<file path="src/rtl/mdu_pkg.sv">
// Shared types and constants for the iterative RV32M multiply/divide unit.
//   mdu_op_t    : RV32M funct3 encodings.
//   mdu_state_t : sequencer states.
//   MDU_ITERS   : iterations per multiply/divide (one operand bit per cycle).
package mdu_pkg;

    typedef enum logic [2:0] {
        OP_MUL    = 3'd0,
        OP_MULH   = 3'd1,
        OP_MULHSU = 3'd2,
        OP_MULHU  = 3'd3,
        OP_DIV    = 3'd4,
        OP_DIVU   = 3'd5,
        OP_REM    = 3'd6,
        OP_REMU   = 3'd7
    } mdu_op_t;

    typedef enum logic [1:0] {
        IDLE = 2'd0,
        CALC = 2'd1,
        FIX  = 2'd2,
        DONE = 2'd3
    } mdu_state_t;

    localparam int unsigned MDU_ITERS = 32;

endpackage

</file>
<file path="src/rtl/mdu_seq_if.sv">
// Request/response bundle between the core and the multiply/divide unit.
//   start/op/op_a/op_b/rd_in : request, sampled by the unit only when idle.
//   busy                     : unit occupied; core stalls.
//   done/result/rd_out/wb_en : one-cycle completion and register-file write.
// master = core side, slave = unit side.
interface mdu_seq_if #(
    parameter int unsigned DATA_WDTH = 32,
    parameter int unsigned ADDR_WDTH = 5
);
    logic                 start;
    logic [2:0]           op;
    logic [DATA_WDTH-1:0] op_a;
    logic [DATA_WDTH-1:0] op_b;
    logic [ADDR_WDTH-1:0] rd_in;
    logic                 busy;
    logic                 done;
    logic [DATA_WDTH-1:0] result;
    logic [ADDR_WDTH-1:0] rd_out;
    logic                 wb_en;

    modport master (
        output start, op, op_a, op_b, rd_in,
        input  busy, done, result, rd_out, wb_en
    );

    modport slave (
        input  start, op, op_a, op_b, rd_in,
        output busy, done, result, rd_out, wb_en
    );
endinterface

</file>
<file path="src/rtl/mdu_seq.sv">
// Iterative RV32M multiply/divide unit.
// Operands are reduced to magnitudes on acceptance; one 2W-bit shift register
// and one (W+1)-bit adder/subtractor serve both shift-add multiply and
// restoring divide, one bit per cycle. Signs are re-applied in FIX.
// Ports:
//   clk  : clock, rising edge.
//   rst  : asynchronous active-high reset; discards any operation in flight.
//   bus  : mdu_seq_if slave modport (request in, busy/done/result/rd_out/wb_en out).
module mdu_seq
    import mdu_pkg::*;
#(
    parameter int unsigned DATA_WDTH = 32,
    parameter int unsigned ADDR_WDTH = 5
) (
    input  logic       clk,
    input  logic       rst,
    mdu_seq_if.slave   bus
);

    localparam int unsigned CNT_W = $clog2(MDU_ITERS);
    localparam int unsigned W     = DATA_WDTH;

    mdu_state_t         r_state;
    mdu_op_t            r_op;
    logic [CNT_W-1:0]   r_cnt;
    logic [2*W-1:0]     r_acc;
    logic [W-1:0]       r_b;
    logic               r_neg;
    logic               r_rem_neg;
    logic               r_special;
    logic [W-1:0]       r_result;
    logic [ADDR_WDTH-1:0] r_rd;
    logic               r_busy;
    logic               r_done;

    mdu_op_t            w_op;
    logic               w_a_sgn;
    logic               w_b_sgn;
    logic [W-1:0]       w_a_mag;
    logic [W-1:0]       w_b_mag;
    logic               w_div0;
    logic               w_ovf;
    logic [W-1:0]       w_spec_res;
    logic [W:0]         w_add_a;
    logic [W:0]         w_add_b;
    logic [W:0]         w_sum;
    logic [2*W-1:0]     w_prod;
    logic [W-1:0]       w_quo;
    logic [W-1:0]       w_rem;
    logic [W-1:0]       w_fix_res;

    // Request decode: signedness, magnitudes and the early-out cases.
    always_comb begin
        w_op    = mdu_op_t'(bus.op);
        w_a_sgn = bus.op_a[W-1] &
                  (w_op == OP_MULH || w_op == OP_MULHSU || w_op == OP_DIV || w_op == OP_REM);
        w_b_sgn = bus.op_b[W-1] &
                  (w_op == OP_MULH || w_op == OP_DIV || w_op == OP_REM);
        // Magnitude of the most negative value wraps back to 2^(W-1), which is
        // exactly right in the unsigned datapath.
        w_a_mag = w_a_sgn ? (~bus.op_a + 1'b1) : bus.op_a;
        w_b_mag = w_b_sgn ? (~bus.op_b + 1'b1) : bus.op_b;
        w_div0  = bus.op[2] && (bus.op_b == '0);
        w_ovf   = (w_op == OP_DIV || w_op == OP_REM) &&
                  (bus.op_a == {1'b1, {(W-1){1'b0}}}) && (bus.op_b == '1);
        if (w_div0)
            w_spec_res = bus.op[1] ? bus.op_a : '1;
        else
            w_spec_res = bus.op[1] ? '0 : {1'b1, {(W-1){1'b0}}};
    end

    // Shared adder: multiply adds the multiplicand to the upper half;
    // divide subtracts the divisor from the shifted partial remainder.
    always_comb begin
        if (r_op[2]) begin
            w_add_a = r_acc[2*W-1:W-1];
            w_add_b = ~{1'b0, r_b};
        end else begin
            w_add_a = {1'b0, r_acc[2*W-1:W]};
            w_add_b = {1'b0, r_b};
        end
        w_sum = w_add_a + w_add_b + {{W{1'b0}}, r_op[2]};
    end

    // Sign correction and result selection.
    always_comb begin
        w_prod = r_neg ? (~r_acc + 1'b1) : r_acc;
        w_quo  = r_neg ? (~r_acc[W-1:0] + 1'b1) : r_acc[W-1:0];
        w_rem  = r_rem_neg ? (~r_acc[2*W-1:W] + 1'b1) : r_acc[2*W-1:W];
        unique case (r_op)
            OP_MUL:                        w_fix_res = w_prod[W-1:0];
            OP_MULH, OP_MULHSU, OP_MULHU:  w_fix_res = w_prod[2*W-1:W];
            OP_DIV, OP_DIVU:               w_fix_res = w_quo;
            default:                       w_fix_res = w_rem;
        endcase
        if (r_special)
            w_fix_res = r_acc[W-1:0];
    end

    always_ff @(posedge clk or posedge rst) begin
        if (rst) begin
            r_state   <= IDLE;
            r_op      <= OP_MUL;
            r_cnt     <= '0;
            r_acc     <= '0;
            r_b       <= '0;
            r_neg     <= 1'b0;
            r_rem_neg <= 1'b0;
            r_special <= 1'b0;
            r_result  <= '0;
            r_rd      <= '0;
            r_busy    <= 1'b0;
            r_done    <= 1'b0;
        end else begin
            unique case (r_state)
                IDLE: begin
                    if (bus.start) begin
                        r_op      <= w_op;
                        r_rd      <= bus.rd_in;
                        r_busy    <= 1'b1;
                        r_cnt     <= '0;
                        r_b       <= w_b_mag;
                        r_neg     <= w_a_sgn ^ w_b_sgn;
                        r_rem_neg <= w_a_sgn;
                        // Early-out results park in the low accumulator word and
                        // pass through FIX untouched, so done arrives two edges
                        // after acceptance like the normal path's final two steps.
                        if (w_div0 || w_ovf) begin
                            r_special <= 1'b1;
                            r_acc     <= {{W{1'b0}}, w_spec_res};
                            r_state   <= FIX;
                        end else begin
                            r_special <= 1'b0;
                            r_acc     <= {{W{1'b0}}, w_a_mag};
                            r_state   <= CALC;
                        end
                    end
                end
                CALC: begin
                    if (r_op[2]) begin
                        // Restoring divide: keep the difference only if non-negative.
                        if (!w_sum[W])
                            r_acc <= {w_sum[W-1:0], r_acc[W-2:0], 1'b1};
                        else
                            r_acc <= {r_acc[2*W-2:0], 1'b0};
                    end else begin
                        // Shift-add multiply, multiplier consumed LSB first from the low half.
                        if (r_acc[0])
                            r_acc <= {w_sum, r_acc[W-1:1]};
                        else
                            r_acc <= {1'b0, r_acc[2*W-1:1]};
                    end
                    r_cnt <= r_cnt + 1'b1;
                    if (r_cnt == CNT_W'(MDU_ITERS - 1))
                        r_state <= FIX;
                end
                FIX: begin
                    r_result <= w_fix_res;
                    r_done   <= 1'b1;
                    r_state  <= DONE;
                end
                DONE: begin
                    r_done  <= 1'b0;
                    r_busy  <= 1'b0;
                    r_state <= IDLE;
                end
                default: r_state <= IDLE;
            endcase
        end
    end

    assign bus.busy   = r_busy;
    assign bus.done   = r_done;
    assign bus.result = r_result;
    assign bus.rd_out = r_rd;
    assign bus.wb_en  = r_done && (r_rd != '0);

endmodule

</file>
<file path="src/flat_wrapper.sv">
// flat-port wrapper written by rule: the top's interface ports become plain ports
module mdu_seq_flat import mdu_pkg::*;
#(
    parameter int unsigned DATA_WDTH = 32,
    parameter int unsigned ADDR_WDTH = 5
)
  (clk, rst, bus_start, bus_op, bus_op_a, bus_op_b, bus_rd_in, bus_busy, bus_done, bus_result, bus_rd_out, bus_wb_en);
  mdu_seq_if #(.DATA_WDTH(DATA_WDTH), .ADDR_WDTH(ADDR_WDTH)) bus_i ();
  input  logic clk;
  input  logic rst;
  input wire logic [$bits(bus_i.start)-1:0] bus_start;
  input wire logic [$bits(bus_i.op)-1:0] bus_op;
  input wire logic [$bits(bus_i.op_a)-1:0] bus_op_a;
  input wire logic [$bits(bus_i.op_b)-1:0] bus_op_b;
  input wire logic [$bits(bus_i.rd_in)-1:0] bus_rd_in;
  output wire logic [$bits(bus_i.busy)-1:0] bus_busy;
  output wire logic [$bits(bus_i.done)-1:0] bus_done;
  output wire logic [$bits(bus_i.result)-1:0] bus_result;
  output wire logic [$bits(bus_i.rd_out)-1:0] bus_rd_out;
  output wire logic [$bits(bus_i.wb_en)-1:0] bus_wb_en;
  assign bus_i.start = bus_start;
  assign bus_i.op = bus_op;
  assign bus_i.op_a = bus_op_a;
  assign bus_i.op_b = bus_op_b;
  assign bus_i.rd_in = bus_rd_in;
  assign bus_busy = bus_i.busy;
  assign bus_done = bus_i.done;
  assign bus_result = bus_i.result;
  assign bus_rd_out = bus_i.rd_out;
  assign bus_wb_en = bus_i.wb_en;
  mdu_seq #(.DATA_WDTH(DATA_WDTH), .ADDR_WDTH(ADDR_WDTH)) u_core (.clk(clk), .rst(rst), .bus(bus_i));
endmodule
</file>
<file path="config.mk">
export PLATFORM = ihp-sg13g2
export DESIGN_NAME = mdu_seq_flat
export DESIGN_NICKNAME = d
export VERILOG_FILES = /design/src/rtl/mdu_pkg.sv /design/src/rtl/mdu_seq_if.sv /design/src/rtl/mdu_seq.sv /design/src/flat_wrapper.sv
export SDC_FILE = /design/constraint.sdc
export NUM_CORES = 1
export LEC_CHECK = 0
export BUFFER_PORTS_ARGS = -buffer_cell sg13g2_buf_2
export CAP_MARGIN = 5
export CORE_ASPECT_RATIO = 0.8
export CORE_MARGIN = 22
export CORE_UTILIZATION = 50
export CTS_BUF_LIST = sg13g2_buf_2 sg13g2_buf_4 sg13g2_buf_8
export DETAILED_ROUTE_END_ITERATION = 8
export HOLD_SLACK_MARGIN = 0.12
export PLACE_DENSITY = 0.68
export SLEW_MARGIN = 10
export SYNTH_ARGS = -nofsm -noshare
export SYNTH_HDL_FRONTEND = slang
export SYNTH_SLANG_ARGS = --single-unit
</file>
<file path="constraint.sdc">
create_clock -name clk -period 8.12 [get_ports clk]
set_input_delay 2.03 -clock clk [delete_from_list [all_inputs] [get_ports clk]]
set_output_delay 2.03 -clock clk [all_outputs]
set_load 0.01 [all_outputs]
</file>
### Word-level counts from Yosys, hierarchy flattened

Cells that the tools add are included.

| operators by class | value |
|---|---|
| add/sub/neg operators | 8 |
| eq/ne operators | 17 |
| mux-type cells | 28 |
| bitwise operators | 9 |
| reduce and logical (&&, ||, !) cells | 24 |

Operators with widths:

| operator | number |
|---|---|
| two-way mux 64 bit | 5 |
| two-way mux 32 bit | 9 |
| adder 32 x 1 -> 32 bit (second input constant) | 4 |
| NOT 32 bit | 4 |
| case mux 64 bit (2 select lines) | 1 |
| case mux 32 bit (3 select lines) | 1 |
| two-way mux 33 bit | 2 |
| adder 64 x 1 -> 64 bit (second input constant) | 1 |
| == test 32 bit (second input constant) | 2 |
| NOT 64 bit | 1 |
| adder 33 x 1 -> 33 bit | 1 |
| adder 33 bit | 1 |
| NOT 32 -> 33 bit | 1 |
| logical NOT 32 bit | 1 |
| == test 3 bit (second input constant) | 4 |
| case mux 5 bit (2 select lines) | 1 |
| == test 3 x 2 -> 1 bit (second input constant) | 3 |
| case mux 2 bit (4 select lines) | 1 |
| AND reduction 2 bit | 4 |
| logical OR 1 bit | 7 |
| == test 3 x 1 -> 1 bit (second input constant) | 2 |
| two-way mux 2 bit | 3 |
| nonzero test 2 bit | 3 |
| adder 5 x 1 -> 5 bit (second input constant) | 1 |
| 16 further kinds | 23 |

| storage, ports and cells | value |
|---|---|
| bits in registers | 148 |
| output and inout bits | 40 |
| logic and storage cells | 98 |

### Logic depth before layout (Yosys ltp)

Gate-level depths: netlist of run 1.

| depth | value |
|---|---|
| depth after elaboration | 9 |
| mapped depth | 18 |
| depth with buffers taken out | 11 |

### Worst setup path after synthesis of run 1

No wires, ideal clock.

| timing | value |
|---|---|
| kind | input port to flip-flop |
| from | in bus_op_b[0] |
| to | reg u_core.r_acc[19] |
| library setup time | 119 ps |
| data arrival time | 3,706 ps |
| slack | 4,295 ps |
| cell stages on the path | 17 |
| buffers on the path | 6 |
| cell sequence | buf_4 nor4_2 and4_1 buf_1 nand3b_1 buf_2 nor3_1 buf_4 nand3b_1 buf_2 nor2b_1 buf_4 and2_1 nor2b_1 o21ai_1 a221oi_1 a21o_1 |

| on the way | value |
|---|---|
| word-level cells in the longest chain between the ends | 6 |
| elaborated cells between the ends (all ways) | 9 |
| those cells by class | eq/ne (1); mux (4); reduce/logical (4) |

Ends and longest elaborated chain:

| what | RTL line | RTL |
|---|---|---|
| start, declared | flat_wrapper.sv:14 | `input wire logic [$bits(bus_i.op_b)-1:0] bus_op_b;` |
| logical NOT 32 bit / == test 32 bit (equally long branches) | mdu_seq.sv:63, mdu_seq.sv:65 |  |
| logical AND 1 bit (on tied branches) | mdu_seq.sv:63, mdu_seq.sv:65 |  |
| two-way mux 32 bit / logical OR 1 bit (equally long branches) | mdu_seq.sv:66, mdu_seq.sv:128 |  |
| two-way mux 32 bit (*) | mdu_seq.sv:128 | `if (w_div0 \|\| w_ovf) begin` |
| two-way mux 64 bit (*) | mdu_seq.sv:117 | `if (bus.start) begin` |
| case mux 64 bit (2 select lines) (*) | mdu_seq.sv:115 | `unique case (r_state)` |
| end signal, assigned | mdu_seq.sv:130 | `r_acc <= {{W{1'b0}}, w_spec_res};` |
| end signal, assigned | mdu_seq.sv:134 | `r_acc <= {{W{1'b0}}, w_a_mag};` |
| end signal, assigned | mdu_seq.sv:143 | `r_acc <= {w_sum[W-1:0], r_acc[W-2:0], 1'b1};` |
| end, declared | mdu_seq.sv:26 | `logic [2*W-1:0] r_acc;` |

Every way passes the cells marked *; elsewhere a longest branch is shown, timed or not. The select of a mux whose other input is x is not followed.
A chain may end at the register's enable or synchronous reset.

### Final worst setup path of run 1

| timing | value |
|---|---|
| from | in bus_op_b[0] |
| to | reg u_core.r_acc[23] |

The elaborated chain is that of the path after synthesis.

==> flow_summary.yaml, run 1 <==
critical_path:
  startpoint: "bus_op_b[0]"
  path_cells: "buf_2, nor4_2, and4_1, nand3b_1, nor3_1, nand3b_1, buf_1, nand2b_1, buf_1, nor2_1, xnor2_1, a221oi_1, a21o_1"
  startpoint_type: "input port"
  cp_top_family: "simple AND/OR/NAND/NOR gates"
  cp.required_ns: 8.31
  crit_cells: 13
  path_buf_inv: 3
  worstReg2RegStart: "u_core.r_op[2]$_DFFE_PP0P_"
  reg2reg_depth: 18
  end_kind: "flop"
  crit_path_max_incr_delay_ns: 0.57
  worstSetupPathType: "in -> reg"
  cp_max_fo: 8
  crit_slowest_cell: "nand3b_1"
  cp.arrival_ns: 4.80
global_routing:
  grt_pass1_vias: 15819
  grt_max_degree: 17
  grt_overflow: 0
  grt_usage: 0.1142
  grt_pass1_wl_um: 107200
  antenna_found_initial: 0
floorplan:
  taps: 0
  die_h_um: 255.9
  pin_count: 115
  die_w_um: 308.9
  dieArea_sq_mm: 0.07905
  core.rowCount: 55
  core_sq_mm: 0.05499
  initial_core_util: 0.5104
cts:
  cts_tree: "done"
  htreeDepth: 5
  cts.sinks: 148
  clock-root-buffer: "buf_8"
  holdBufCountCts: 0
  cts_max_path_buffers: 3
  post-cts-setup-buffer-count: 0
  clkLatencyLatePin_ns: 0.32
  clkTransAtPathRegs_ns: 0.03
  ctsResizeCount: 0
  cts_buffers: 49
timing:
  timing_hold_violations_final: 0
  fin_ws_ns: 3.510
  fmax_ghz: 0.2169
  maxSlewHeadroom: 0.7429
  setup_tns_ns: 0
  tightest_slew_ns: 0.6445
  final.period_utilization: 0.5677
  setup_viol: 0
  fin_skew_ns: 0.009604
  slew_viol_final: 0
  drv_fanout: 1
  rsz0062_at_grt: "no"
  fin_crit_ns: 4.610
worst_hold_path:
  hold_path_depth: 2
  holdCritPathClass: "reg -> reg"
  worstHoldStart: "u_core.r_b[15]$_DFFE_PP0P_"
pwr:
  power.share.sequential: 0.312
  p_clk_frac: 0.121
  p_leak_nw: 1752
  powerDensity_mw_per_mm2: 201.2
  internal_power_mw: 3.283
  switchingPower_mw: 2.545
  finalPower_mw: 5.829
  swShare: 0.4365
  combPwrFrac: 0.568
  ir_drop_v: 0.003437
final_layout:
  n_antenna_cell: 0
  fill_cells: 3303
  drive_gt1_frac: 0.07762
  final_nets: 2384
  final_cells: 2319
  fin_util: 0.5268
  area_delta_synth_final_pct: 3.213
yosys:
  ys_ff_latch: 148
  syn_nets: 2328
  synth_warnings: 1
  synth_top_cell_by_area: "dfrbpq_1"
  synth_cell_types: 35
  yosysTopAreaCellShare: 0.2583
  syn_inst: 2253
  seq_area_frac_synth: 0.2583
  synth.most_common_cell: "o21ai_1"
  synth_area_per_cell_sq_um: 12.46
  synth_commonest_cells: "o21ai_1, buf_1, nand2_1"
  yosys-top-cells-area: "dfrbpq_1, o21ai_1, xnor2_1"
  synthFlopType: "dfrbpq_1"
  mappedNetlistArea_sq_mm: 0.02807
detailed_routing:
  drc: 0
  wl_um: 69580
  dr.pass1.iters: 5
  num_vias: 15758
  wl_per_cell_um: 30.00
  drt_iter0_drc: 1005
  ant_nets: 0
  vias_per_cell: 6.795
outcome:
  violations: "fanout limit"
  status: "finished, violations left"
placed_design:
  post-place-ws_ns: 3.276
  place_congestion: 0.5205
  place_hpwl_um: 56710
  dp_cells: 2258
  portBuffers: 114
run:
  maxCapViolCount: 0
[final cells by class]
class	instances	area (sq um)	area share
Clock buffer	49	1156	0.03990
Clock inverter	12	65.32	0.002255
Inverter	71	388.3	0.01340
Multi-Input combinational cell	1706	17490	0.6036
Sequential cell	148	7250	0.2503
Timing Repair Buffer	333	2624	0.09057
[worst paths after layout]
path,endpoint,slack [ns]
setup / recovery,u_core.r_acc[23]$_DFFE_PP0P_,3.51
hold / removal,u_core.r_b[15]$_DFFE_PP0P_,0.29
setup reg to reg,u_core.r_acc[39]$_DFFE_PP0P_,4.03
hold reg to reg,u_core.r_b[15]$_DFFE_PP0P_,0.29
max in group asynchronous,u_core.bus.result[2]$_DFFE_PP0P_,4.63
min in group asynchronous,u_core.r_acc[27]$_DFFE_PP0P_,2.05
[power by group through the flow]
stage / clock network, mW / logic (mW) / registers, mW
finish: 0.703 / 3.31 / 1.82
global route: 0.737 / 3.63 / 1.86
CTS: 0.702 / 3.25 / 1.82
detailed placement: 0 / 3.23 / 1.82
global placement: 0 / 3.17 / 1.82
floorplan: 0 / 2.81 / 1.57
[worst register-to-register path, delay by kind of cell (launching register included)]
kind,cells,stage delay (ns)
flip-flops,1,0.26
buffers and inverters,10,1.83
AND/OR/NAND/NOR,3,0.72
AO/OA/AOI/OAI,4,0.90
multiplexers,1,0.21
[cells by family (layout without fill, tap and decap cells)]
kind of cell	count (synthesis)	after routing	share of synthesized area
mux	65	65	0.04202
simple gates	823	823	0.2556
compound gates	625	625	0.2255
buf+inv	399	465	0.1187
flops	148	148	0.2583
xor+xnor	193	193	0.09982
[metal layers]
layer / global-route usage / vias up / routed length (um)
Metal1: - / 7898 / -
Metal2: 0.2551 / 7337 / 32510
Metal3: 0.2039 / 516 / 34340
Metal4: 0.002390 / 7 / 2704
Metal5: 0 / - / 27
[through the flow]
step	hold slack [ns]	instance area [sq um]
6_report	0.2873	28970
5_1_grt	0.3159	28970
4_1_cts	0.2886	28970
3_5_place_dp	0.2811	27750
3_3_place_gp	0.2762	27750
2_1_floorplan	0.2697	28070
[state kept, by name, indices dropped and copies added (netlist names)]
register,flops
u_core.r_neg,1
u_core.r_op,3
u_core.bus.done,1
u_core.r_special,1
u_core.bus.rd_out,5
u_core.bus.result,32
u_core.r_b,32
u_core.r_rem_neg,1
u_core.r_state,2
u_core.bus.busy,1
u_core.r_cnt,5
u_core.r_acc,64
[placed cells by master, fill, tap and decap left out, types with 29 or more instances in the layout]
master,count
o21ai_1,295
nand2_1,220
buf_1,219
nor2_1,193
a21oi_1,157
dfrbpq_1,148
xnor2_1,143
buf_2,114
inv_1,82
a221oi_1,79
nand2b_1,74
nor3_1,70
mux2_1,65
a22oi_1,60
xor2_1,50
buf_8,49
nor2b_1,45
nand3_1,45
a21o_1,34
and2_1,31
or2_1,29
Note: power is estimated with default switching activity, not from simulation.
==> run 2: changes to the inputs <==
clock period = 4.3 ns   (was 8.12 ns; I/O delays follow)
==> flow_summary.yaml, run 2 (synthesis results as in run 1) <==
timing:
  tightest_slew_ns: 0.5141
  timing_hold_violations_final: 0
  fin_crit_ns: 3.232
  final.period_utilization: 0.7517
  slew_viol_final: 0
  hold_slack_ns: 0.2804
  fin_skew_ns: 0.007927
  setup_tns_ns: 0
  drv_fanout: 1
  maxSlewHeadroom: 0.7950
  setup_viol: 0
  fmax_ghz: 0.3094
  rsz0062_at_grt: "no"
floorplan:
  core.rowCount: 55
  die_w_um: 308.9
  dieArea_sq_mm: 0.07905
  initial_core_util: 0.5104
  taps: 0
  pin_count: 115
  core_sq_mm: 0.05499
  die_h_um: 255.9
placed_design:
  dp_cells: 2263
  place_hpwl_um: 56790
  place_area_sq_mm: 0.02779
  place_congestion: 0.5480
  portBuffers: 114
pwr:
  p_leak_nw: 1747
  ir_drop_v: 0.007901
  finalPower_mw: 11.05
  powerDensity_mw_per_mm2: 381.0
final_layout:
  multi_input_area_sq_mm: 0.01749
  n_antenna_cell: 0
  fill_cells: 3298
  fin_area_sq_mm: 0.02901
  drive_gt1_frac: 0.07874
  largest_reg_flops: 64
  layout_common_cells: "o21ai_1, buf_1, nand2_1, nor2_1, a21oi_1"
  final_common_cell: "o21ai_1"
  final_nets: 2389
  area_delta_synth_final_pct: 3.361
  final_cells: 2324
  seqCellArea_sq_mm: 0.007250
  top_register: "u_core.r_acc"
global_routing:
  grt_usage: 0.1137
  antenna_found_initial: 0
  grt_max_degree: 17
  grt_pass1_wl_um: 106800
  grt_pass1_vias: 15539
  grt_overflow: 0
detailed_routing:
  vias_per_cell: 6.864
  drt_iter0_drc: 966
  num_vias: 15952
  ant_nets: 0
  dr.pass1.iters: 5
  wl_um: 69950
  drt-metal2-wl_um: 32360
  wl_per_cell_um: 30.10
  wl_metal4_um: 2886
  wl_metal3_um: 34620
  routed.top_layer: "Metal5"
  drc: 0
cts:
  cts.sinks: 148
  clock-root-buffer: "buf_8"
  htreeDepth: 5
  cts_max_path_buffers: 3
  clkLatencyLatePin_ns: 0.31
  holdBufCountCts: 0
  ctsResizeCount: 0
  cts_tree: "done"
  cts_buffers: 49
  clkTransAtPathRegs_ns: 0.03
  post-cts-setup-buffer-count: 0
critical_path:
  cp.required_ns: 4.47
  cp.arrival_ns: 3.41
  end_kind: "flop"
  startpoint_type: "flop"
  worstSetupPathType: "reg -> reg"
  cp_max_fo: 8
outcome:
  violations: "fanout limit"
  status: "finished, violations left"
worst_hold_path:
  holdCritPathClass: "reg -> reg"
run:
  maxCapViolCount: 0
run 2: metrics by stage:
step	util	worst slack (ns)
finish	0.5276	1.068
global route	0.5276	0.7967
CTS	0.5276	1.122
detailed placement	0.5054	0.7753
global placement	0.5054	0.8916
floorplan	-	0.4944
run 2: routing by layer:
layer	vias up	GRT usage
Metal1	7912	-
Metal2	7469	0.2527
Metal3	559	0.2050
Metal4	12	0.001086
Metal5	-	0
run 2: final cells by class:
type,instances,area share
multi-input cells,1706,0.6027
clock buffers,49,0.03984
repair buffers,338,0.09188
clock inverters,12,0.002252
flip-flops and latches,148,0.2499
inverters,71,0.01338
run 2: worst paths after layout:
check	startpoint	endpoint	slack, ns	depth (start not counted)
worst max-delay path	u_core.r_op[2]$_DFFE_PP0P_	u_core.r_acc[52]$_DFFE_PP0P_	1.07	14
worst min-delay path	u_core.r_b[6]$_DFFE_PP0P_	u_core.r_b[6]$_DFFE_PP0P_	0.28	2
worst max register to register	u_core.r_op[2]$_DFFE_PP0P_	u_core.r_acc[52]$_DFFE_PP0P_	1.07	14
worst min register to register	u_core.r_b[6]$_DFFE_PP0P_	u_core.r_b[6]$_DFFE_PP0P_	0.28	2
max in group asynchronous	rst	u_core.r_acc[39]$_DFFE_PP0P_	2.19	6
min in group asynchronous	rst	u_core.r_cnt[2]$_DFFE_PP0P_	1.11	2
run 2: power by group:
part / switching [mW] / internal (mW) / total (mW)
registers: 0.630 / 2.81 / 3.44
logic: 3.73 / 2.56 / 6.29
clock network: 0.483 / 0.842 / 1.33
total: 4.85 / 6.21 / 11.1
run 2: critical path, cell delays in order (launching register included):
cell      delay, ns
dfrbpq_1       0.31
buf_1          0.22
buf_1          0.17
buf_1          0.18
nand3_1        0.10
a221oi_1       0.21
or3_1          0.20
a221oi_1       0.21
buf_1          0.18
o21ai_1        0.40
a21oi_1        0.16
a22oi_1        0.28
mux2_1         0.23
o21ai_1        0.10
nand4_1        0.13
==> run 3: changes to the inputs <==
clock period = 3 ns   (was 4.3 ns; I/O delays follow)
==> flow_summary.yaml, run 3 (synthesis results as in run 1) <==
outcome:
  status: "finished, violations left"
  violations: "fanout limit"
global_routing:
  grt_pass1_wl_um: 108800
  grt_max_degree: 17
  grt_usage: 0.1163
  grt_overflow: 0
  antenna_found_initial: 0
  grt_pass1_vias: 15898
timing:
  maxSlewHeadroom: 0.8041
  setup_tns_ns: 0
  fin_skew_ns: 0.007555
  fmax_ghz: 0.3488
  tightest_slew_ns: 0.4912
  rsz0062_at_grt: "no"
  drv_fanout: 1
  fin_ws_ns: 0.1328
  final.period_utilization: 0.9557
  setup_viol: 0
  fin_crit_ns: 2.867
  slew_viol_final: 0
  timing_hold_violations_final: 0
run:
  maxCapViolCount: 0
final_layout:
  final_common_cell: "o21ai_1"
  fin_area_sq_mm: 0.02946
  n_antenna_cell: 0
  fill_cells: 3251
  final_cells: 2376
  layout_common_cells: "o21ai_1, buf_1, nand2_1, nor2_1, a21oi_1"
  largest_reg_flops: 64
  multi_input_area_sq_mm: 0.01749
  area_delta_synth_final_pct: 4.945
  final_nets: 2441
  top_register: "u_core.r_acc"
  seqCellArea_sq_mm: 0.007250
  drive_gt1_frac: 0.08249
cts:
  post-cts-setup-buffer-count: 0
  clock-root-buffer: "buf_8"
  clkLatencyLatePin_ns: 0.31
  htreeDepth: 5
  holdBufCountCts: 0
  ctsResizeCount: 0
  cts_max_path_buffers: 3
  cts_buffers: 49
  cts.sinks: 148
  clkTransAtPathRegs_ns: 0.03
  cts_tree: "done"
critical_path:
  cp_top_family: "simple AND/OR/NAND/NOR gates"
  cp.required_ns: 3.19
  cp.arrival_ns: 3.06
  startpoint_type: "flop"
  end_kind: "flop"
  path_buf_inv: 2
  path_cells: "nor4_1, nand3b_1, or3_1, nor3_1, nand4_1, buf_2, buf_1, nor4_1, nor2_1, xnor2_1, a221oi_1, nor2_1"
  crit_path_max_incr_delay_ns: 0.46
  crit_slowest_cell: "nand4_1"
  worstSetupPathType: "reg -> reg"
  cp_max_fo: 8
detailed_routing:
  num_vias: 16289
  wl_metal4_um: 2925
  ant_nets: 0
  vias_per_cell: 6.856
  drt_iter0_drc: 1103
  drc: 0
  dr.pass1.iters: 5
  drt-metal2-wl_um: 33440
  wl_metal3_um: 35220
  wl_um: 71720
  wl_per_cell_um: 30.19
floorplan:
  core.rowCount: 55
  pin_count: 115
  dieArea_sq_mm: 0.07905
  core_sq_mm: 0.05499
  initial_core_util: 0.5104
  taps: 0
  die_h_um: 255.9
  die_w_um: 308.9
placed_design:
  place_hpwl_um: 58440
  post-place-ws_ns: 0.1059
  place_congestion: 0.5311
  dp_cells: 2315
  portBuffers: 114
  place_area_sq_mm: 0.02823
pwr:
  finalPower_mw: 16.09
  ir_drop_v: 0.01139
  powerDensity_mw_per_mm2: 546.3
  p_leak_nw: 1727
worst_hold_path:
  holdCritPathClass: "reg -> reg"
[run 3: changes by cell type in the layout (fill, tap and decap cells not counted), sizes merged]
cell	before	now
buf	387	439
[run 3: worst register-to-register path, stage delays in order, from the launching register on]
cell and delay [ns]:
dfrbpq_1 0.30, nor4_1 0.40, nand3b_1 0.19, or3_1 0.17, nor3_1 0.24, nand4_1 0.46
buf_2 0.21, buf_1 0.17, nor4_1 0.16, nor2_1 0.08, xnor2_1 0.11, a221oi_1 0.18
nor2_1 0.06
[run 3: area by class of cell]
cell class	instances	share of cell area
clock buffer	49	0.03924
clock inverter	12	0.002218
inverter	71	0.01324
multi-input combinational	1706	0.5936
sequential	148	0.2461
timing repair buffer	390	0.1055
[run 3: through the flow]
step	hold slack [ns]	utilization
6_report	0.2882	0.5357
5_1_grt	0.3145	0.5357
4_1_cts	0.2834	0.5357
3_5_place_dp	0.2755	0.5135
3_3_place_gp	0.2781	0.5135
2_1_floorplan	0.2697	-
[run 3: where the power goes]
part	internal [mW]	switching, mW
clock	1.21	0.702
combinational	3.81	5.55
sequential	4.03	0.796
total	9.04	7.05
[run 3: path summary, 6_finish.rpt]
| kind | from | end | slack [ns] | cells past startpoint |
|---|---|---|---|---|
| setup reg to reg | u_core.r_acc[15]$_DFFE_PP0P_ | u_core.bus.result[3]$_DFFE_PP0P_ | 0.13 | 12 |
| setup / recovery | u_core.r_acc[15]$_DFFE_PP0P_ | u_core.bus.result[3]$_DFFE_PP0P_ | 0.13 | 12 |
| hold reg to reg | u_core.r_b[15]$_DFFE_PP0P_ | u_core.r_b[15]$_DFFE_PP0P_ | 0.29 | 2 |
| min in group asynchronous | rst | u_core.r_acc[18]$_DFFE_PP0P_ | 0.72 | 2 |
| max in group asynchronous | rst | u_core.bus.result[1]$_DFFE_PP0P_ | 1.53 | 5 |
| hold / removal | u_core.r_b[15]$_DFFE_PP0P_ | u_core.r_b[15]$_DFFE_PP0P_ | 0.29 | 2 |
[run 3: routing by layer]
layer / vias up / GRT usage / share of wire
Metal5: - / 0.0005671 / 0.0020
Metal4: 10 / 0.001249 / 0.041
Metal3: 558 / 0.2075 / 0.49
Metal2: 7708 / 0.2603 / 0.47
Metal1: 8013 / - / -
